[src/rtl/fifo_wr_packer.sv]
// Packs narrow valid/ready beats little-endian into WIDTH-bit words for the async FIFO write port.
// A hold register and a two-state FSM feed wr_en/wdata, and writes are gated by fifo_full.
module fifo_wr_packer #(
  parameter int                     WIDTH     = 32,
  parameter int                     IN_WIDTH  = 8,
  parameter logic [IN_WIDTH-1:0]    PAD_VAL   = '0,
  parameter int                     CNT_WIDTH = 16
) (
  input  logic                 wr_clk,
  input  logic                 rst,
  input  logic                 in_valid,
  input  logic [IN_WIDTH-1:0]  in_data,
  input  logic                 in_last,
  output logic                 in_ready,
  input  logic                 fifo_full,
  output logic                 wr_en,
  output logic [WIDTH-1:0]     wdata,
  output logic [CNT_WIDTH-1:0] words_written,
  output logic [CNT_WIDTH-1:0] frames_written,
  output logic                 stalled
);

  localparam int RATIO = WIDTH / IN_WIDTH;
  localparam int LW    = (RATIO > 1) ? $clog2(RATIO) : 1;

  typedef enum logic {
    S_EMPTY  = 1'b0,
    S_LOADED = 1'b1
  } state_t;

  state_t               r_state;
  logic [WIDTH-1:0]     r_acc;
  logic [LW-1:0]        r_lane;
  logic [WIDTH-1:0]     r_hold_data;
  logic                 r_hold_last;
  logic [CNT_WIDTH-1:0] r_words;
  logic [CNT_WIDTH-1:0] r_frames;

  logic                 w_loaded;
  logic                 w_wr_en;
  logic                 w_in_ready;
  logic                 w_accept;
  logic                 w_lane_top;
  logic                 w_complete;
  logic [WIDTH-1:0]     w_word;

  assign w_loaded   = (r_state == S_LOADED);
  assign w_wr_en    = !rst && w_loaded && !fifo_full;
  assign w_in_ready = !rst && (!w_loaded || !fifo_full);
  assign w_accept   = in_valid && w_in_ready;
  assign w_lane_top = (r_lane == LW'(RATIO - 1));
  assign w_complete = w_accept && (w_lane_top || in_last);

  // Lanes below the current one come from acc, the current lane takes the beat,
  // and lanes above are padded (only visible when a short frame closes the word).
  always_comb begin
    w_word = '0;
    for (int i = 0; i < RATIO; i++) begin
      if (i < int'(r_lane)) begin
        w_word[i*IN_WIDTH +: IN_WIDTH] = r_acc[i*IN_WIDTH +: IN_WIDTH];
      end else if (i == int'(r_lane)) begin
        w_word[i*IN_WIDTH +: IN_WIDTH] = in_data;
      end else begin
        w_word[i*IN_WIDTH +: IN_WIDTH] = PAD_VAL;
      end
    end
  end

  always_ff @(posedge wr_clk) begin
    if (rst) begin
      r_state     <= S_EMPTY;
      r_acc       <= '0;
      r_lane      <= '0;
      r_hold_data <= '0;
      r_hold_last <= 1'b0;
      r_words     <= '0;
      r_frames    <= '0;
    end else begin
      if (w_wr_en) begin
        r_words <= r_words + CNT_WIDTH'(1);
        if (r_hold_last) begin
          r_frames <= r_frames + CNT_WIDTH'(1);
        end
      end

      if (w_complete) begin
        // A commit on the same edge still leaves the FSM loaded: no bubble.
        r_hold_data <= w_word;
        r_hold_last <= in_last;
        r_acc       <= '0;
        r_lane      <= '0;
        r_state     <= S_LOADED;
      end else begin
        if (w_accept) begin
          r_acc  <= w_word;
          r_lane <= r_lane + LW'(1);
        end
        if (w_wr_en) begin
          r_state <= S_EMPTY;
        end
      end
    end
  end

  assign in_ready       = w_in_ready;
  assign wr_en          = w_wr_en;
  assign wdata          = (!rst && w_loaded) ? r_hold_data : '0;
  assign words_written  = r_words;
  assign frames_written = r_frames;
  assign stalled        = !rst && w_loaded && fifo_full;

endmodule

[config.mk]
export PLATFORM = asap7
export DESIGN_NAME = fifo_wr_packer
export DESIGN_NICKNAME = d
export VERILOG_FILES = /design/src/rtl/fifo_wr_packer.sv
export SDC_FILE = /design/constraint.sdc
export NUM_CORES = 1
export LEC_CHECK = 0
export ABC_AREA = 0
export BUFFER_PORTS_ARGS = -buffer_cell BUFx3_ASAP7_75t_R
export CORE_MARGIN = 1
export CORE_UTILIZATION = 60
export CORNER = BC
export DETAILED_ROUTE_END_ITERATION = 10
export GPL_TIMING_DRIVEN = 0
export PLACE_DENSITY = 0.84
export SYNTH_ARGS = -nofsm -noshare
export SYNTH_HDL_FRONTEND = slang
export SYNTH_SLANG_ARGS = --single-unit
export TNS_END_PERCENT = 5
[constraint.sdc]
# times in ps, capacitances in fF
create_clock -name wr_clk -period 400 [get_ports wr_clk]
set_input_delay 40 -clock wr_clk [delete_from_list [all_inputs] [get_ports wr_clk]]
set_output_delay 40 -clock wr_clk [all_outputs]
set_load 1 [all_outputs]
After elaboration in Yosys (flattened, before gate mapping):

Index checks and enable logic that the tools add are counted.

* bits in registers: 92
* input bits: 13
* output and inout port bits: 67

* add/sub/neg operators: 3
* magnitude comparators: 3
* eq/ne operators: 4
* multiplexer cells: 10
* reductions and logical operators: 15

Operators by type and width (count)
* two-way mux 8 bit: 7
* adder 16 x 1 -> 16 bit, second input constant: 2
* two-way mux 32 bit: 1
* logical AND 1 bit: 6
* equality test 2 bit, first input constant: 2
* less-than comparator 1 x 2 -> 1 bit, first input constant: 2
* zero test 1 bit: 3
* adder 2 x 1 -> 2 bit, second input constant: 1
* equality test 1 x 2 -> 1 bit, first input constant: 1
* equality test 2 bit, second input constant: 1
* zero test 2 bit: 1
* logical OR 1 bit: 2
* less-than comparator 2 bit, first input constant: 1
* two-way mux 1 bit: 2
* AND reduction 2 bit: 1
* nonzero test 2 bit: 1
* OR reduction 2 bit: 1

Longest topological paths before layout:

Gate-level depths: netlist of the first run.

* depth in word-level cells: 6
* depth in mapped cells: 7
* depth with buffers taken out: 4

Worst setup path after synthesis of the first run:

Ideal clock, no wire load.

* path type: in2reg
* start: input port rst
* end: register r_words[15], in the netlist words_written[15]
* library setup time: 15.2 ps
* arrival: 171.8 ps
* data required time: 384.8 ps
* slack: 212.9 ps
* stages: 5
* buffers on the path: 1
* cells stage by stage: BUFx6f -> OR5x1 -> OR5x1 -> OAI21x1 -> AND3x2

* longest elaborated chain between the ends: 3

Ends and longest elaborated chain
* from (decl): line 10 `input logic rst,`
* zero test 1 bit: line 48 `assign w_wr_en = !rst && w_loaded && !fifo_full;`
* logical AND 1 bit (2 in series): line 48
* to (signal assigned): line 80 `r_words <= r_words + CNT_WIDTH'(1);`
* to (decl): line 36 `logic [CNT_WIDTH-1:0] r_words;`

Parallel ways exist; a longest one is shown, timed or not.
A chain may end at the register's enable or synchronous reset.

Worst setup path after layout of the first run:

* start: register r_state
* end: output port wdata[18]

* longest elaborated chain between the ends: 2

Ends and longest elaborated chain
* from (decl): line 31 `state_t r_state;`
* from (signal assigned): line 71 `r_state <= S_EMPTY;`
* from (signal assigned): line 92 `r_state <= S_LOADED;`
* from (signal assigned): line 99 `r_state <= S_EMPTY;`
* logical AND 1 bit: line 107 `assign wdata = (!rst && w_loaded) ? r_hold_data : '0;`
* two-way mux 32 bit: line 107
* to (decl): line 17 `output logic [WIDTH-1:0] wdata,`

No other way between the ends.

==> results of run 1 <==
## power by group through the flow
stage | clock network [mW] | logic, mW | registers (mW)
after CTS | 0.203 | 0.0786 | 0.366
after global placement | 0 | 0.0772 | 0.380
final | 0.202 | 0.0789 | 0.366
after detailed placement | 0 | 0.0783 | 0.380
after floorplan | 0 | 0.0633 | 0.379
after global routing | 0.212 | 0.0821 | 0.367
## state kept, by name, summed over array words and instances, names as in the netlist
register        count
frames_written     16
r_acc              24
r_hold_data        32
r_hold_last         1
r_lane              2
r_state             1
words_written      16
## worst max-delay path: cells and delay by family (launching register included)
family	cells	cell delay [ps]
flip-flops	1	55
buffers and inverters	3	68
AND/OR/NAND/NOR	2	34
## layer usage
| layer | vias up | track usage (%) |
|---|---|---|
| M7 | - | 0 |
| M2 | 2485 | 22.0 |
| M3 | 304 | 21.1 |
| M1 | 1915 | - |
| M5 | 0 | 3.67 |
| M4 | 51 | 2.57 |
| M6 | 0 | 0 |
## Yosys cell counts (8+ instances only)
library cell | instances | area, um2
DFFHQNx1 | 92 | 26.8
INVx1 | 65 | 2.84
NOR2x1 | 50 | 4.37
AO21x1 | 47 | 4.11
NAND2x1 | 45 | 3.94
AND3x1 | 33 | 2.89
OA211x2 | 30 | 3.50
BUFx2 | 28 | 2.04
AOI21x1 | 17 | 1.98
OR2x2 | 16 | 1.40
OR3x1 | 15 | 1.31
OR4x1 | 14 | 1.43
AO32x1 | 11 | 1.28
OA21x2 | 11 | 1.12
BUFx3 | 8 | 0.700
OAI22x1 | 8 | 1.17
## kinds of logic after synthesis
logic type                count (synthesis)
and+or+nand+nor                         186
AOI/OAI and AO/OA                       133
buffers and inverters                   102
DFF                                      92
xor gates and xnor gates                  3
## area by class of cell
type	count	area (um2)	area share (%)
well taps	76	2.22	2.96
inverters	65	2.84	3.80
multi-input cells	322	31.6	42.3
clock buffers	14	1.47	1.97
plain buffers	37	2.89	3.86
clock inverters	2	0.146	0.195
flip-flops and latches	92	26.8	35.8
repair buffers	78	6.82	9.12
## how the worst max path moves through the flow
| stage | from | end | slack [ps] |
|---|---|---|---|
| floorplan | rst | words_written[15] | 213 |
| global placement | fifo_full | r_acc[18] | 201 |
| detailed placement | fifo_full | r_acc[19] | 199 |
| CTS | r_state | wdata[13] | 150 |
| global route | r_state | wdata[13] | 140 |
| finish | r_state | wdata[18] | 152 |
==> summary.md, run 1 <==
| Metric | Value |
|---|---|
| Status | finished clean |
| Hold path start | in_last |
| I/O pins | 80 |
| First drt pass iteration count | 4 |
| # diodes | 0 |
| Layout Cells excl Fill | 686 |
| Min Hold Slack | 5.66 ps |
| Setup skew after layout | 5.13 ps |
| Gr usage total | 10.1% |
| Post-layout util | 70.7% |
| Hold buffers post-CTS | 0 |
| CTS buffer count | 9 |
| Reg2Reg Capture Point | r_acc[19] |
| Overall power | 0.647 mW |
| Mapped Cells | 516 |
| Syn Area/Cell | 0.124 um2 |
| Placed instance area | 73.2 um2 |
| Clock period minus worst slack | 248 ps |
| Reg2Reg Depth | 7 |
| Wire per inst | 1.83 um |
| Drt drc | 0 |
| Chip height | 12.3 um |
| Vias | 4755 |
| Post-cts sizing count | 0 |
| Mapped Nets | 529 |
| Simple-gate share of the synthesized area | 26.1% |
| Slew @ Worst Pin | 48.9 ps |
| Adder-Cell Fraction of Synth Area | 0% |
| Sequential Power Share | 56.6% |
| Clock tree buffer depth | 2 |
| Async SR Flop Fraction | 0% |
| GP Congestion | 0.529 |
| Drt total wl | 1.26 mm |
| Crit start category | flip-flop |
| Via-per-instance ratio | 6.93 |
| Yosys warnings | 1 |
| Relative slew slack | 84.7% |
| Filler cell count in the final layout | 598 |
| Compound-cell area share of the yosys netlist | 22.4% |
| Max Fclk | 4030 MHz |
| CP Max Fanout | 10 |
| XOR/XNOR Fraction of Synth Area | 0.749% |
| Initial Utilization | 60.7% |
| Root Driver | BUFx2 |
| DR WL M3 | 618 um |
| Clock group share of total power | 31.2% |
| Placed Cells | 670 |
| Placed wire-length estimate | 947 um |
| #FFs+latches synth | 92 |
| Row cnt | 38 |
| Comb pwr share | 12.2% |
| P_leak | 47.2 nW |
| DR WL M4 | 143 um |
| # H-tree levels | 3 |
| Dpl ws | 199 ps |
| Area growth syn-to-layout | 16.6% |
| Max Transition Viols Final | 0 |
| Max Used Layer | M5 |
| Unique masters post-synth | 26 |
| Reg-to-reg slack, setup | 199 ps |
| RSZ-0062 raised after global routing | false |
| Commonest cells after routing, fill and taps aside | DFFHQNx1, BUFx3, INVx1, NOR2x1, AO21x1 |
| Largest net degree at the start of global routing | 15 |
| Final instance area | 74.9 um2 |
| Clock Latency Late Sink | 50 ps |
| Critical path endpoint category | output pin |
| MaxCap Viol Count | 0 |
| Fraction of layout cells with a size suffix above 1 | 32.5% |
| CTS Sinks | 92 |
| Die Area | 152 um2 |
| GRT overflow | 0 |
| TritonCTS clock tree | done |
| Int Pwr | 0.478 mW |
| Sequential area share after synthesis | 41.8% |
| Synth Flop Type | DFFHQNx1 |
| Core footprint | 106 um2 |
| Global-route wire length before repair | 2.01 mm |
| Net Sw Power | 0.169 mW |
| Final antenna-violating net count | 0 |
| Port Buffer Count | 78 |
| Arr. time, crit path | 208 ps |
| Chip Width | 12.3 um |
| Min-delay worst type | input pin to flip-flop |
| Hold Path Cell Cnt | 3 |
| Vias in the first global route | 4501 |
| Post-CTS setup buffer count | 0 |
| Main combinational cell family by area after synthesis | simple AND/OR/NAND/NOR gates |
| Crit-path cells | OR2x2 -> BUFx2 -> BUFx2 -> NOR2x1 -> BUFx3 |
| Tcrit/Tclk final | 62.1% |
| Final hold violation count | 0 |
| Crit-path max cell delay | 55 ps |
| Setup TNS Final | 0 ps |
| Worst-path clk slew | 31 ps |
| PnR worst setup slack | 152 ps |
| Req. time, crit path | 360 ps |
| Peak VDD IR | 0.00372 V |
| Post-synth design cell area | 64.2 um2 |
| Final setup viols | 0 |
| Starting DRC count in detailed routing | 104 |
| PD cells | 8650 nW/um2 |
| Critical path class | flip-flop to output pin |
| Sw Ratio | 26.2% |
| Hold worst-path end | r_hold_last |
| Top cell by count, worst path | BUFx2 |
| DRT M2 WL | 450 um |
| Critical R2R Launch | r_lane[1] |
| CP max-delay cell | DFFHQNx1 |
| Commonest non-fill, non-tap cell in the layout | DFFHQNx1 |
| Nets | 618 |
(Power assumes the default switching activity.)
==> inputs of run 2 (changes only) <==
--- a/config.mk
+++ b/config.mk
@@ -8,11 +8,11 @@
 export ABC_AREA = 0
 export BUFFER_PORTS_ARGS = -buffer_cell BUFx3_ASAP7_75t_R
 export CORE_MARGIN = 1
-export CORE_UTILIZATION = 60
+export CORE_UTILIZATION = 52
 export CORNER = BC
 export DETAILED_ROUTE_END_ITERATION = 10
 export GPL_TIMING_DRIVEN = 0
-export PLACE_DENSITY = 0.84
+export PLACE_DENSITY = 0.77
 export SYNTH_ARGS = -nofsm -noshare
 export SYNTH_HDL_FRONTEND = slang
 export SYNTH_SLANG_ARGS = --single-unit
==> constraint.sdc (replaced) <==
# times in ps, capacitances in fF
create_clock -name wr_clk -period 225 [get_ports wr_clk]
set_input_delay 22.5 -clock wr_clk [delete_from_list [all_inputs] [get_ports wr_clk]]
set_output_delay 22.5 -clock wr_clk [all_outputs]
set_load 1 [all_outputs]
==> summary.md, run 2 (same netlist as run 1, synthesis figures left out) <==
| Metric | Value |
|---|---|
| Status | finished clean |
| Req. time, crit path | 203 ps |
| Critical path endpoint category | output pin |
| Core footprint | 120 um2 |
| Vias in the first global route | 4482 |
| Drt drc | 0 |
| GP Congestion | 0.543 |
| Max Transition Viols Final | 0 |
| Initial Utilization | 53.7% |
| Starting DRC count in detailed routing | 93 |
| Arr. time, crit path | 190 ps |
| Wire per inst | 1.81 um |
| GRT overflow | 0 |
| Critical path class | flip-flop to output pin |
| Fraction of layout cells with a size suffix above 1 | 33.7% |
| Chip height | 13.1 um |
| Min-delay worst type | input pin to flip-flop |
| CTS buffer count | 9 |
| Max reg flops | 32 |
| Port Buffer Count | 78 |
| Global-route wire length before repair | 2.07 mm |
| Row cnt | 40 |
| Crit start category | flip-flop |
| CP Max Fanout | 10 |
| Placed wire-length estimate | 936 um |
| Clock tree buffer depth | 2 |
| PD cells | 15400 nW/um2 |
| First drt pass iteration count | 4 |
| Setup TNS Final | 0 ps |
| Reg with most FFs | r_hold_data |
| Tcrit/Tclk final | 94.4% |
| Die Area | 172 um2 |
| I/O pins | 80 |
| Largest net degree at the start of global routing | 14 |
| Top flop regs | r_hold_data: 32 flops, r_acc: 24 flops |
| Final antenna-violating net count | 0 |
| Reg2Reg Depth | 7 |
| # H-tree levels | 3 |
| CP max-delay cell | DFFHQNx2 |
| Via-per-instance ratio | 6.88 |
| Relative slew slack | 85.3% |
| Final hold violation count | 0 |
| Slew @ Worst Pin | 47.0 ps |
| Commonest cells after routing, fill and taps aside | DFFHQNx1, BUFx3, INVx1, NOR2x1, AO21x1 |
| Clock Latency Late Sink | 48 ps |
| Root Driver | BUFx4 |
| Max Fclk | 4710 MHz |
| Nets | 628 |
| Setup skew after layout | 3.11 ps |
| Crit-path cells | OR2x2 -> BUFx2 -> BUFx3 -> NOR2x1 -> BUFx3 |
| Commonest non-fill, non-tap cell in the layout | DFFHQNx1 |
| Final setup viols | 0 |
| MaxCap Viol Count | 0 |
| Vias | 4816 |
| TritonCTS clock tree | done |
| Chip Width | 13.1 um |
| Area growth syn-to-layout | 18.2% |
| RSZ-0062 raised after global routing | false |
| Gr usage total | 9.03% |
| Filler cell count in the final layout | 666 |
| Clock period minus worst slack | 212 ps |
| Crit-path max cell delay | 48 ps |
| Min Hold Slack | 2.84 ps |
| Worst-path clk slew | 20 ps |
| P_leak | 48.0 nW |
| CTS Sinks | 92 |
| # diodes | 0 |
| Peak VDD IR | 0.00703 V |
| Top cell by count, worst path | BUFx3 |
| Drt total wl | 1.27 mm |
| Hold Path Cell Cnt | 3 |
run 2: path summary, 6_finish.rpt:
path                                       from               to  slack, ps
worst max register to register        r_lane[1]         r_acc[5]         30
worst min-delay path                 in_data[5]  r_hold_data[29]          3
worst min register to register  r_hold_data[21]  r_hold_data[21]         37
worst max-delay path                    r_state        wdata[11]         13
run 2: what timing repair did:
| item | 4_1_cts | 5_1_grt |
|---|---|---|
| pin swaps | 0 | 0 |
| endpoints found under the setup margin | 30 | 6 |
| hold buffers | 9 | 0 |
| endpoints found under the hold margin | 13 | 0 |
| setup buffers | 0 | 1 |
| gates resized for setup | 4 | 0 |
run 2: cell type report:
type / instances / area (um2) / area share (%)
flip-flops and latches: 92 / 26.8 / 35.4
well taps: 80 / 2.33 / 3.07
plain buffers: 37 / 2.93 / 3.86
clock buffers: 16 / 1.72 / 2.27
inverters: 65 / 2.84 / 3.75
multi-input cells: 322 / 31.6 / 41.7
repair buffers: 88 / 7.57 / 9.97
run 2: worst max-delay path: cells and delay by family (launching register included):
family	cells	cell delay [ps]
buf+inv	3	61
simple gates	2	30
flops	1	48
run 2: per-layer routing:
layer	routed length, um	share of wire (%)	GRT usage, %	vias to the layer above
M2	507	40	20.6	2594
M5	39	3.1	3.05	0
M3	621	49	18.0	240
M7	0	0	0	-
M1	-	-	-	1935
M4	97	7.7	2.40	47
M6	0	0	0	0
run 2: power breakdown:
group / switching [mW] / total, mW / internal, mW / leakage [nW]
Sequential: 0.0131 / 0.651 / 0.638 / 15.2
Clock: 0.201 / 0.375 / 0.174 / 1.30
Combinational: 0.0806 / 0.145 / 0.0642 / 31.6
Total: 0.294 / 1.17 / 0.876 / 48.0
run 2: per-stage QoR:
step / util, % / power, mW / setup slack, ps / area [um2] / cells
after floorplan: - / 0.786 / 43.2 / 64.2 / 516
after global placement: 61.4 / 0.813 / 29.3 / 73.4 / 674
after detailed placement: 61.4 / 0.815 / 28.1 / 73.4 / 674
after CTS: 63.4 / 1.17 / 5.78 / 75.8 / 699
after global routing: 63.5 / 1.20 / 5.20 / 75.9 / 700
final: 63.5 / 1.17 / 12.6 / 75.9 / 700
